## config.mk

```make
export PLATFORM = ihp-sg13g2
export DESIGN_NAME = msi_irq_arbiter
export DESIGN_NICKNAME = d
export VERILOG_FILES = /design/src/rtl/msi_irq_arbiter.sv
export SDC_FILE = /design/constraint.sdc
export NUM_CORES = 1
export LEC_CHECK = 0
export BUFFER_PORTS_ARGS = -buffer_cell sg13g2_buf_4
export CAP_MARGIN = 0
export CORE_ASPECT_RATIO = 1.2
export CORE_UTILIZATION = 35
export CTS_CLUSTER_DIAMETER = 100
export CTS_CLUSTER_SIZE = 8
export DETAILED_ROUTE_END_ITERATION = 6
export PLACE_DENSITY = 0.5
export SLEW_MARGIN = 20
export SYNTH_ARGS = -nofsm -noshare
export SYNTH_HDL_FRONTEND = slang
export SYNTH_SLANG_ARGS = --single-unit
```

## constraint.sdc

```tcl
create_clock -name clk -period 2.2 [get_ports clk]
set_input_delay 0.22 -clock clk [delete_from_list [all_inputs] [get_ports clk]]
set_output_delay 0.22 -clock clk [all_outputs]
set_load 0.1 [all_outputs]
```

## src/rtl/msi_irq_arbiter.sv

```systemverilog
// Multi-channel MSI interrupt source: edge-detects N IRQ lines, round-robin
// arbitrates pending channels onto the cfg_interrupt handshake. Optional MSI_RATE_LIMIT_EN adds a GAP state.
module msi_irq_arbiter #(
    parameter int NUM_CHANNELS = 8,
    parameter int MIN_GAP      = 64
) (
    input  logic                    clk,
    input  logic                    rst_n,
    input  logic [NUM_CHANNELS-1:0] irq_in,
    input  logic [NUM_CHANNELS-1:0] irq_mask,
    input  logic                    msi_enable,
    input  logic [2:0]              msi_vector_width,
    output logic                    intx_msi_request,
    input  logic                    intx_msi_grant,
    output logic [4:0]              msi_vector_num,
    output logic [NUM_CHANNELS-1:0] pending,
    output logic                    sent_pulse,
    output logic [4:0]              sent_channel
);
    localparam int CW = 5;

    if (NUM_CHANNELS < 1 || NUM_CHANNELS > 32 || MIN_GAP < 1 || MIN_GAP > 65535) begin : g_bad_param
        $error("msi_irq_arbiter: parameter out of range");
    end

    typedef enum logic [1:0] {
        IDLE = 2'd0,
        REQ  = 2'd1
`ifdef MSI_RATE_LIMIT_EN
        , GAP = 2'd2
`endif
    } state_t;

    state_t                  state_q, state_d;
    logic [NUM_CHANNELS-1:0] irq_q;
    logic [NUM_CHANNELS-1:0] pending_q, pending_d;
    logic [CW-1:0]           ptr_q, ptr_d;
    logic [CW-1:0]           ch_q, ch_d;
    logic [CW-1:0]           vec_q, vec_d;
    logic                    req_q, req_d;
    logic                    sent_pulse_q, sent_pulse_d;
    logic [CW-1:0]           sent_ch_q, sent_ch_d;
`ifdef MSI_RATE_LIMIT_EN
    logic [15:0]             gap_cnt_q, gap_cnt_d;
`endif

    logic [NUM_CHANNELS-1:0] evt;
    logic [NUM_CHANNELS-1:0] eligible;
    logic [NUM_CHANNELS-1:0] clr;
    logic                    grant_fire;
    logic                    win_found;
    logic [CW-1:0]           win_ch;
    logic [CW-1:0]           win_vec;
    logic [2:0]              alloc_log;
    logic [5:0]              alloc;
    int                      idx;

    assign evt      = irq_in & ~irq_q;
    assign eligible = pending_q & ~irq_mask & {NUM_CHANNELS{msi_enable}};

    // Round-robin: first eligible channel at or after the pointer, wrapping.
    always_comb begin
        win_found = 1'b0;
        win_ch    = '0;
        idx       = 0;
        for (int k = 0; k < NUM_CHANNELS; k++) begin
            idx = int'(ptr_q) + k;
            if (idx >= NUM_CHANNELS) idx = idx - NUM_CHANNELS;
            if (!win_found && eligible[idx]) begin
                win_found = 1'b1;
                win_ch    = CW'(idx);
            end
        end
    end

    // Channels beyond the host allocation fold onto the last allocated vector.
    always_comb begin
        alloc_log = (msi_vector_width > 3'd5) ? 3'd5 : msi_vector_width;
        alloc     = 6'd1 << alloc_log;
        if ({1'b0, win_ch} < alloc) win_vec = win_ch;
        else                        win_vec = CW'(alloc - 6'd1);
    end

    always_comb begin
        state_d      = state_q;
        req_d        = req_q;
        ch_d         = ch_q;
        vec_d        = vec_q;
        ptr_d        = ptr_q;
        sent_pulse_d = 1'b0;
        sent_ch_d    = sent_ch_q;
        grant_fire   = 1'b0;
`ifdef MSI_RATE_LIMIT_EN
        gap_cnt_d    = gap_cnt_q;
`endif
        case (state_q)
            IDLE: begin
                if (win_found) begin
                    ch_d    = win_ch;
                    vec_d   = win_vec;
                    req_d   = 1'b1;
                    state_d = REQ;
                end
            end
            REQ: begin
                if (intx_msi_grant) begin
                    req_d        = 1'b0;
                    grant_fire   = 1'b1;
                    sent_pulse_d = 1'b1;
                    sent_ch_d    = ch_q;
                    ptr_d        = (ch_q == CW'(NUM_CHANNELS - 1)) ? '0 : ch_q + 1'b1;
`ifdef MSI_RATE_LIMIT_EN
                    gap_cnt_d    = 16'(MIN_GAP - 1);
                    state_d      = GAP;
`else
                    state_d      = IDLE;
`endif
                end else if (!msi_enable) begin
                    // Host withdrew MSI: abandon the message, keep it pending.
                    req_d   = 1'b0;
                    state_d = IDLE;
                end
            end
`ifdef MSI_RATE_LIMIT_EN
            GAP: begin
                if (gap_cnt_q == 16'd0) state_d = IDLE;
                else                    gap_cnt_d = gap_cnt_q - 16'd1;
            end
`endif
            default: begin
                req_d   = 1'b0;
                state_d = IDLE;
            end
        endcase
    end

    // A new event on the granted channel wins over the clear.
    always_comb begin
        for (int i = 0; i < NUM_CHANNELS; i++) clr[i] = grant_fire && (ch_q == CW'(i));
        pending_d = (pending_q & ~clr) | evt;
    end

    always_ff @(posedge clk or negedge rst_n) begin
        if (!rst_n) begin
            state_q      <= IDLE;
            irq_q        <= '0;
            pending_q    <= '0;
            ptr_q        <= '0;
            ch_q         <= '0;
            vec_q        <= '0;
            req_q        <= 1'b0;
            sent_pulse_q <= 1'b0;
            sent_ch_q    <= '0;
`ifdef MSI_RATE_LIMIT_EN
            gap_cnt_q    <= '0;
`endif
        end else begin
            state_q      <= state_d;
            irq_q        <= irq_in;
            pending_q    <= pending_d;
            ptr_q        <= ptr_d;
            ch_q         <= ch_d;
            vec_q        <= vec_d;
            req_q        <= req_d;
            sent_pulse_q <= sent_pulse_d;
            sent_ch_q    <= sent_ch_d;
`ifdef MSI_RATE_LIMIT_EN
            gap_cnt_q    <= gap_cnt_d;
`endif
        end
    end

    assign intx_msi_request = req_q;
    assign msi_vector_num   = vec_q;
    assign pending          = pending_q;
    assign sent_pulse       = sent_pulse_q;
    assign sent_channel     = sent_ch_q;

endmodule
```

==> flow_summary_export.csv, run 1 <==
group,metric,value,unit
timing,grt_setup_unrepaired,"true",
floorplan,num_rows,34,
worst_setup_path,critPathMaxStageDelay,0.25,ns
global_route,grt_pass1_vias,3026,
final_layout,diodes,0,
clock_tree,htree_num_levels,3,
worst_setup_path,cp_max_fo,8,
yosys,syn_area_per_cell,14.8,µm²
worst_setup_path,critPathArrivalTime,2.18,ns
drt,drt_iter0_drc,166,
worst_setup_path,crit_type,"flip-flop to flip-flop",
yosys,syn_inst,347,
drt,metal2_length,6640,µm
yosys,synthMuxAreaShare,0.133,
floorplan,core,14200,µm²
clock_tree,numCtsBuffers,9,
pwr,power.leakage,0.509,µW
final_layout,fin_nets,491,
timing,final_hold_viol_count,0,
floorplan,die_h,168,µm
clock_tree,cts_tree,"built",
timing,finalSetupViolations,0,
timing,drv_fanout,0,
worst_setup_path,path_common_cell,"nand4_1",
floorplan,tap_cells,0,
final_layout,final_area,6540,µm²
drt,dr_wl_metal4,471,µm
yosys,syn_nets,370,
worst_setup_path,endpoint_kind,"flip-flop",
global_route,antenna_found_initial,0,
final_layout,mostFrequentLayoutCells,"buf_1 (74), buf_4 (53), o21ai_1 (41), dfrbpq_1 (29), nand2_1 (27)",
clock_tree,clock_path_buffers,2,
final_layout,layout-drive-gt1-share,0.203,
yosys,synthSimpleGateAreaFrac,0.247,
clock_tree,path_clk_slew,0.04,ns
yosys,yosysTopAreaCellShare,0.362,
pwr,ir_drop,6.69,mV
worst_setup_path,path_cells,"buf_8, inv_4, buf_4, mux2_1, mux4_1, buf_1, nand3_1, o21ai_1, a22oi_1, nand4_1, a221oi_1, nand4_1, buf_2, and4_1, nor3_1",
yosys,synth_area,5150,µm²
yosys,yosys.area.top_type,"dfrbpq_1",
drt,avgRoutedWirePerCell,25.7,µm
clock_tree,cts_sinks,38,
worst_hold_path,hold_class,"input pin to flip-flop",
global_route,grt_pass1_wl,19100,µm
worst_setup_path,r2r_slack,0.10,ns
placement,post-dp-hpwl,9710,µm
worst_setup_path,cp.required,2.29,ns
yosys,synth_xor_area_frac,0.0141,
pwr,p_per_area,679,nW/µm²
timing,slew_viol_final,0,
clock_tree,holdBufCountCts,0,
floorplan,initial_utilization,0.363,
worst_setup_path,start_kind,"flip-flop",
placement,numPortBuffers,42,
timing,tightest_slew,0.314,ns
final_layout,area_growth,27.1,%
yosys,ys_types,32,
drt,wirelength,12200,µm
drt,vias,2972,
timing,relSlewSlack,0.875,
placement,gp_congestion,0.485,
yosys,yosys_warnings,1,
drt,routed_via_density,6.28,
drt,first_pass_iters,4,
timing,post-route-min-period,2.10,ns
drt,drcViolationCount,0,
drt,wl_metal3,5060,µm
yosys,synth_compound_area_frac,0.185,
clock_tree,root_buffer,"buf_4",
final_layout,nFillCells,896,
global_route,overflow,0,
yosys,synthTopCellsByArea,"dfrbpq_1 (36%), mux2_1 (7.4%), o21ai_1 (7.2%), mux4_1 (5.9%), nand3_1 (4.1%)",
floorplan,die-area,24500,µm²
run,cap_violations,0,
drt,drtAntennaViolNets,0,
global_route,grtUsageTotal,0.0680,
yosys,synth_comb_area_leader,"simple AND/OR/NAND/NOR gates",
yosys,synth_seq_cells,38,
worst_setup_path,cp_slowest_cell,"mux4_1",
placement,placed_cell_area,6130,µm²
pwr,total_power,4440,µW
yosys,yosysSeqAreaShare,0.362,
global_route,grt_max_degree,9,
clock_tree,clk_latency,0.22,ns
timing,skew,0.00582,ns
floorplan,die_w,146,µm
final_layout,mostFrequentLayoutCell,"buf_1",
status,run_status,"finished, final reports clean",
floorplan,ios,43,
timing,max_freq,477,MHz
timing,fin_crit_sh,0.953,
==> metrics by stage <==
stage	hold slack, ns	worst slack (ns)	TNS, ns	cells	util
after floorplan	0.244	0.0506	0	347	-
after global placement	0.247	-0.0351	-0.0659	438	0.432
after detailed placement	0.249	-0.0779	-0.203	438	0.432
after CTS	0.0740	0.0426	0	454	0.445
after global routing	0.0548	-0.0594	-0.169	473	0.461
final	0.0833	0.104	0	473	0.461
==> synthesized netlist by cell type <==
cell,n
and3_1,1
o21ai_1,41
and4_1,2
buf_2,3
a21o_1,10
and2_1,8
or2_1,7
xor2_1,2
nand3b_1,6
dfrbpq_1,38
nand4_1,11
nor2b_1,12
xnor2_1,3
buf_4,1
nand2_1,27
nor2_1,20
a21oi_1,19
buf_1,12
a21oi_2,1
mux4_1,8
inv_1,22
nand2b_1,12
inv_4,1
mux2_1,21
or3_1,2
a221oi_1,7
nor3_1,6
and3_2,1
buf_8,2
nor2b_2,3
a22oi_1,15
nand3_1,23
==> kinds of logic (layout without fill, tap and decap cells) <==
group	count (synthesis)	in the layout
AOI/OAI and AO/OA	93	93
xor gates and xnor gates	5	5
buffers and inverters	41	167
DFF	38	38
muxes	29	29
and+or+nand+nor	141	141
==> area by class of cell <==
cell class	count	area, µm²	area share
clock buffers	14	167	0.0255
inverters	23	131	0.0200
repair buffers	128	1330	0.204
flip-flops and latches	38	1880	0.287
clock inverters	2	10.9	0.00166
multi-input cells	268	3020	0.462
==> critical path: cells and delay by family (launching register included) <==
kind                   cells  cell delay (ns)
and+or+nand+nor            5             0.52
buffers and inverters      5             0.51
muxes                      2             0.43
AOI/OAI and AO/OA          3             0.31
DFF                        1             0.20
==> power breakdown <==
| group | internal, µW | total [µW] | switching [µW] |
|---|---|---|---|
| sequential | 1170 | 1260 | 90.5 |
| combinational | 1240 | 2850 | 1610 |
| clock | 178 | 338 | 160 |
==> worst paths after layout <==
path / from / endpoint / cells past startpoint
worst max-delay path: ptr_q[0]$_DFFE_PN0P_ / msi_vector_num[0]$_DFFE_PN0P_ / 15
worst min-delay path: irq_in[1] / irq_q[1]$_DFF_PN0_ / 1
worst max register to register: ptr_q[0]$_DFFE_PN0P_ / msi_vector_num[0]$_DFFE_PN0P_ / 15
worst min register to register: irq_q[2]$_DFF_PN0_ / pending[2]$_DFF_PN0_ / 1
max in group asynchronous: rst_n / irq_q[2]$_DFF_PN0_ / 3
min in group asynchronous: rst_n / pending[5]$_DFF_PN0_ / 1
==> timing repair <==
item / CTS / global route
endpoints found under the setup margin: 3 / 5
setup buffers: 0 / 19
pin swaps: 0 / 20
resized for setup: 1 / 24
==> metal layers <==
metal   track usage  vias to the layer above  part of all wire
Metal5            0                        -                 0
Metal4            0                        0             0.039
Metal3       0.0996                       74              0.42
Metal2        0.183                     1364              0.55
Metal1            -                     1534                 -
==> registers in the layout, indices dropped and copies added, names as in the netlist <==
register,cells
sent_pulse,1
ptr_q,5
msi_vector_num,5
irq_q,8
sent_channel,5
ch_q,5
intx_msi_request,1
pending,8
(Power assumes the default switching activity.)
==> run 2, diff against run 1 <==
--- a/config.mk
+++ b/config.mk
@@ -8,11 +8,11 @@
 export BUFFER_PORTS_ARGS = -buffer_cell sg13g2_buf_4
 export CAP_MARGIN = 0
 export CORE_ASPECT_RATIO = 1.2
-export CORE_UTILIZATION = 35
+export CORE_UTILIZATION = 59
 export CTS_CLUSTER_DIAMETER = 100
 export CTS_CLUSTER_SIZE = 8
 export DETAILED_ROUTE_END_ITERATION = 6
-export PLACE_DENSITY = 0.5
+export PLACE_DENSITY = 0.79
 export SLEW_MARGIN = 20
 export SYNTH_ARGS = -nofsm -noshare
 export SYNTH_HDL_FRONTEND = slang
==> run 2 against run 1 <==
First-iteration DRC count up 110%. Design area down 2.6%. Clock skew down 0.0018 ns. Register-to-register slack worse by 0.03 ns. Non-clock buffer count down 19. Routed wire length down 6.6%. Clock-buffer cell count down 1. Largest cell class unchanged. Sequential cell count unchanged. Clock power down 4%. Critical path depth down 1. Utilization up 30 points.
==> flow_summary_export.csv, run 2 (synthesis results as in run 1) <==
group,metric,value,unit
worst_hold_path,hold_class,"input pin to flip-flop",
timing,post-route-min-period,2.13,ns
floorplan,num_rows,26,
final_layout,fin_util,0.764,
timing,slew_viol_final,0,
worst_setup_path,critPathArrivalTime,2.22,ns
final_layout,area_growth,23.8,%
drt,drt_iter0_drc,341,
worst_setup_path,start_kind,"flip-flop",
pwr,power.leakage,0.166,µW
worst_setup_path,path_cells,"and2_2, xnor2_1, buf_1, mux2_2, a21o_1, or2_1, o21ai_1, nand2b_1, nand4_1, nand4_1, buf_2, buf_1, nand4_1, nand3b_1",
drt,wirelength,11400,µm
final_layout,mostFrequentLayoutCells,"buf_1 (57), buf_4 (54), o21ai_1 (41), dfrbpq_1 (29), nand2_1 (27)",
worst_setup_path,r2r_slack,0.07,ns
drt,avgRoutedWirePerCell,25.1,µm
worst_setup_path,crit_type,"flip-flop to flip-flop",
clock_tree,holdBufCountCts,0,
final_layout,multiInputGateArea,3010,µm²
final_layout,layout-drive-gt1-share,0.205,
drt,first_pass_iters,5,
drt,dr_wl_metal4,849,µm
final_layout,diodes,0,
global_route,grtUsageTotal,0.0945,
drt,routed_via_density,6.69,
timing,relSlewSlack,0.890,
drt,drtAntennaViolNets,0,
drt,metal2_length,6050,µm
timing,drv_fanout,0,
timing,tightest_slew,0.276,ns
worst_setup_path,cp.required,2.30,ns
status,run_status,"finished, final reports clean",
floorplan,tap_cells,0,
clock_tree,path_clk_slew,0.04,ns
final_layout,regArea,1880,µm²
worst_setup_path,path_common_cell,"nand4_1",
worst_setup_path,r2r_start,"ptr_q[0]$_DFFE_PN0P_",
timing,finalSetupViolations,0,
global_route,grt_max_degree,9,
drt,vias,3031,
global_route,overflow,0,
timing,fin_crit_sh,0.966,
floorplan,initial_utilization,0.617,
final_layout,mostFrequentLayoutCell,"buf_1",
floorplan,die_h,137,µm
clock_tree,cts_tree,"built",
final_layout,fin_nets,472,
timing,max_freq,471,MHz
timing,setup_slack,0.0749,ns
drt,wl_metal3,4460,µm
timing,grt_setup_unrepaired,"true",
clock_tree,htree_num_levels,3,
floorplan,die_w,120,µm
floorplan,die-area,16500,µm²
run,cap_violations,0,
pwr,ir_drop,8.24,mV
worst_hold_path,holdPathStages,1,
timing,final_hold_viol_count,0,
clock_tree,clk_latency,0.22,ns
final_layout,nFillCells,382,
worst_setup_path,cp_slowest_cell,"dfrbpq_2",
worst_hold_path,min_to,"irq_q[0]$_DFF_PN0_",
timing,skew,0.00405,ns
clock_tree,cts_sinks,38,
placement,post-dp-hpwl,8810,µm
final_layout,final_area,6380,µm²
worst_setup_path,critPathMaxStageDelay,0.24,ns
floorplan,ios,43,
global_route,antenna_found_initial,0,
floorplan,core,8350,µm²
drt,drcViolationCount,0,
global_route,grt_pass1_vias,2882,
pwr,p_per_area,672,nW/µm²
worst_setup_path,r2r.worst_path.cells,14,
placement,preCtsSetupSlack,-0.0718,ns
placement,placed_cell_area,5990,µm²
worst_hold_path,min_from,"irq_in[0]",
global_route,grt_pass1_wl,18000,µm
placement,gp_congestion,0.481,
clock_tree,clock_path_buffers,2,
clock_tree,root_buffer,"buf_4",
placement,numPortBuffers,42,
clock_tree,numCtsBuffers,9,
worst_setup_path,endpoint_kind,"flip-flop",
worst_setup_path,worst_r2r_endpoint,"msi_vector_num[2]$_DFFE_PN0P_",
worst_setup_path,cp_max_fo,6,
## run 2: cell count changes in the layout (fill, tap and decap cells not counted), sizes merged
cell	before	now
buf	142	122
## run 2: worst max path at each step
stage / start / to / slack, ns
6_report: ptr_q[0]$_DFFE_PN0P_ / msi_vector_num[2]$_DFFE_PN0P_ / 0.07
3_3_place_gp: irq_mask[4] / msi_vector_num[0]$_DFFE_PN0P_ / -0.04
5_1_grt: ptr_q[0]$_DFFE_PN0P_ / msi_vector_num[2]$_DFFE_PN0P_ / -0.08
4_1_cts: pending[4]$_DFF_PN0_ / msi_vector_num[2]$_DFFE_PN0P_ / 0.02
3_5_place_dp: irq_mask[4] / msi_vector_num[2]$_DFFE_PN0P_ / -0.07
2_1_floorplan: pending[4]$_DFF_PN0_ / msi_vector_num[0]$_DFFE_PN0P_ / 0.05
## run 2: metal layers
| layer | vias up | GRT usage | part of all wire |
|---|---|---|---|
| Metal1 | 1493 | - | - |
| Metal2 | 1386 | 0.262 | 0.53 |
| Metal3 | 152 | 0.129 | 0.39 |
| Metal4 | 0 | 0 | 0.075 |
| Metal5 | - | 0 | 0 |
## run 2: report_power, final
group | internal (µW) | total [µW] | switching [µW]
Clock | 173 | 326 | 153
Sequential | 1170 | 1270 | 103
Combinational | 1150 | 2690 | 1530
Total | 2490 | 4280 | 1790
## run 2: final cells by class
class,count,area share
clock inverters,2,0.00171
repair buffers,109,0.185
flip-flops and latches,38,0.295
clock buffers,13,0.0250
multi-input cells,268,0.473
inverters,23,0.0208
## run 2: timing repair
action | CTS | global route
gates resized for setup | 0 | 22
setup buffers | 1 | 16
setup endpoints to repair | 2 | 4
pin swaps | 1 | 16
## run 2: per-stage QoR
step	std cells	TNS [ns]	power (µW)	hold WS, ns
floorplan	347	0	3110	0.244
global placement	421	-0.0529	3720	0.247
detailed placement	421	-0.138	3760	0.249
CTS	437	0	4110	0.0830
global route	453	-0.142	4520	0.0619
finish	453	0	4280	0.0903
## run 2: worst max-delay path: cells and delay by family, from the launching register on
family	cells	cell delay [ns]
AO/OA/AOI/OAI	2	0.25
XOR/XNOR	1	0.19
buffers and inverters	3	0.32
flip-flops	1	0.24
multiplexers	1	0.22
AND/OR/NAND/NOR	7	0.78
==> run 3, diff against run 2 <==
--- a/config.mk
+++ b/config.mk
@@ -5,7 +5,7 @@
 export SDC_FILE = /design/constraint.sdc
 export NUM_CORES = 1
 export LEC_CHECK = 0
-export BUFFER_PORTS_ARGS = -buffer_cell sg13g2_buf_4
+export BUFFER_PORTS_ARGS = -buffer_cell sg13g2_buf_2
 export CAP_MARGIN = 0
 export CORE_ASPECT_RATIO = 1.2
 export CORE_UTILIZATION = 59
==> run 3 against run 2 <==
Hold slack gained 0.0058 ns. Clock-buffer cell count is 1 higher. Non-clock buffer count fell by 8. Design area decreased by 4.9%. Critical path type unchanged.
==> flow_summary_export.csv, run 3 (synthesis results as in run 1) <==
group,metric,value,unit
status,run_status,"finished, final reports clean",
timing,skew,0.00704,ns
drt,avgRoutedWirePerCell,25.0,µm
clock_tree,numCtsBuffers,9,
floorplan,initial_utilization,0.617,
clock_tree,cts_tree,"built",
pwr,power.leakage,0.178,µW
timing,slew_viol_final,0,
floorplan,core,8350,µm²
floorplan,die-area,16500,µm²
worst_hold_path,min_from,"irq_in[1]",
floorplan,die_w,120,µm
drt,drcViolationCount,0,
clock_tree,clk_latency,0.22,ns
worst_setup_path,critPathBufInv,4,
timing,max_freq,470,MHz
placement,numPortBuffers,42,
timing,final_hold_viol_count,0,
worst_setup_path,critPathLaunch,"ptr_q[2]$_DFFE_PN0P_",
clock_tree,cts_sinks,38,
clock_tree,path_clk_slew,0.04,ns
clock_tree,clock_path_buffers,2,
run,cap_violations,0,
worst_setup_path,cp.required,2.30,ns
worst_setup_path,path_cells,"buf_1, buf_1, nor2_1, nand2_1, a21oi_1, o21ai_1, buf_2, nand3b_1, nand4_1, a221oi_1, nand4_1, buf_2, a221oi_1, nand3b_1",
worst_setup_path,start_kind,"flip-flop",
timing,finalSetupViolations,0,
clock_tree,htree_num_levels,3,
pwr,p_per_area,689,nW/µm²
drt,vias,2932,
global_route,use_metal4,0.00219,
final_layout,layout-drive-gt1-share,0.188,
final_layout,final_area,6060,µm²
global_route,antenna_found_initial,0,
drt,routed_via_density,6.57,
worst_setup_path,crit_type,"flip-flop to flip-flop",
worst_setup_path,r2r_start,"ptr_q[2]$_DFFE_PN0P_",
worst_setup_path,cp_slowest_cell,"dfrbpq_1",
global_route,grt_max_degree,9,
final_layout,fin_nets,464,
timing,worst_hold_slack,0.0962,ns
floorplan,num_rows,26,
timing,post-route-min-period,2.13,ns
clock_tree,root_buffer,"buf_4",
final_layout,diodes,0,
worst_setup_path,critPathMaxStageDelay,0.22,ns
worst_setup_path,path_delay_family,"buffers and inverters",
worst_setup_path,endpoint_kind,"flip-flop",
final_layout,mostFrequentLayoutCells,"buf_1 (52), buf_2 (50), o21ai_1 (41), dfrbpq_1 (29), nand2_1 (27)",
worst_setup_path,critPathArrivalTime,2.23,ns
floorplan,tap_cells,0,
floorplan,die_h,137,µm
drt,drt_iter0_drc,177,
global_route,grt_most_used_layer,"Metal2",
global_route,grt_pass1_vias,2822,
pwr,total_power,4180,µW
global_route,grtUsagemetal2,0.247,
pwr,ir_drop,8.21,mV
drt,wirelength,11100,µm
final_layout,mostFrequentLayoutCell,"buf_1",
global_route,grt_pass1_wl,17500,µm
global_route,metal3_usage,0.130,
placement,gp_congestion,0.500,
global_route,overflow,0,
timing,fin_crit_sh,0.967,
final_layout,area_growth,17.8,%
placement,placed_cell_area,5780,µm²
timing,tightest_slew,0.276,ns
timing,relSlewSlack,0.890,
clock_tree,holdBufCountCts,0,
timing,drv_fanout,0,
placement,post-dp-hpwl,9040,µm
worst_hold_path,hold_class,"input pin to flip-flop",
floorplan,ios,43,
global_route,grtUsageTotal,0.0920,
drt,first_pass_iters,4,
drt,drtAntennaViolNets,0,
worst_setup_path,cp_max_fo,7,
==> run 3: changes by cell type in the layout (fill, tap and decap cells not counted) <==
cell / before / now
buf_4: 54 / 10
buf_2: 8 / 50
buf_1: 57 / 52
nor2b_1: 6 / 9
nor2b_2: 9 / 6
and2_1: 5 / 7
and2_2: 3 / 1
mux2_1: 19 / 21
mux2_2: 2 / 0
==> run 3: metal layers <==
layer	share of wire	wire, µm
Metal2	0.54	6040
Metal5	0.0017	19
Metal4	0.067	751
Metal3	0.39	4330
==> run 3: area by class of cell <==
type	instances	area, µm²
clock buffer	14	167
clock inverter	2	10.9
fill	408	2290
inverter	23	132
multi-input combinational	268	3000
sequential	38	1880
timing repair buffer	101	880
==> run 3: report_power, final <==
group          switching, µW  internal (µW)
combinational           1540           1050
clock                    154            178
sequential              92.0           1170
==> run 3: through the flow <==
step                      setup TNS (ns)  cells  worst slack, ns   util
after floorplan                        0    347           0.0506      -
after global placement                 0    422           0.0143  0.693
after detailed placement         -0.0858    422          -0.0455  0.693
after CTS                              0    439           0.0198  0.716
after global routing             -0.0139    446          -0.0105  0.726
final                                  0    446           0.0724  0.726
==> run 3: final timing paths <==
| kind | cells after the start | slack (ns) | end |
|---|---|---|---|
| min in group asynchronous | 1 | 0.21 | ch_q[3]$_DFFE_PN0P_ |
| max in group asynchronous | 3 | 1.54 | pending[4]$_DFF_PN0_ |
| max | 14 | 0.07 | msi_vector_num[2]$_DFFE_PN0P_ |
| min | 1 | 0.1 | irq_q[1]$_DFF_PN0_ |
| min reg2reg | 1 | 0.26 | pending[6]$_DFF_PN0_ |
| max reg2reg | 14 | 0.07 | msi_vector_num[2]$_DFFE_PN0P_ |
==> run 3: timing repair <==
item | in CTS | in global routing
setup endpoints to repair | 2 | 4
gates resized for setup | 1 | 8
gates cloned | 0 | 0
setup buffers | 1 | 7
pin swaps | 1 | 6
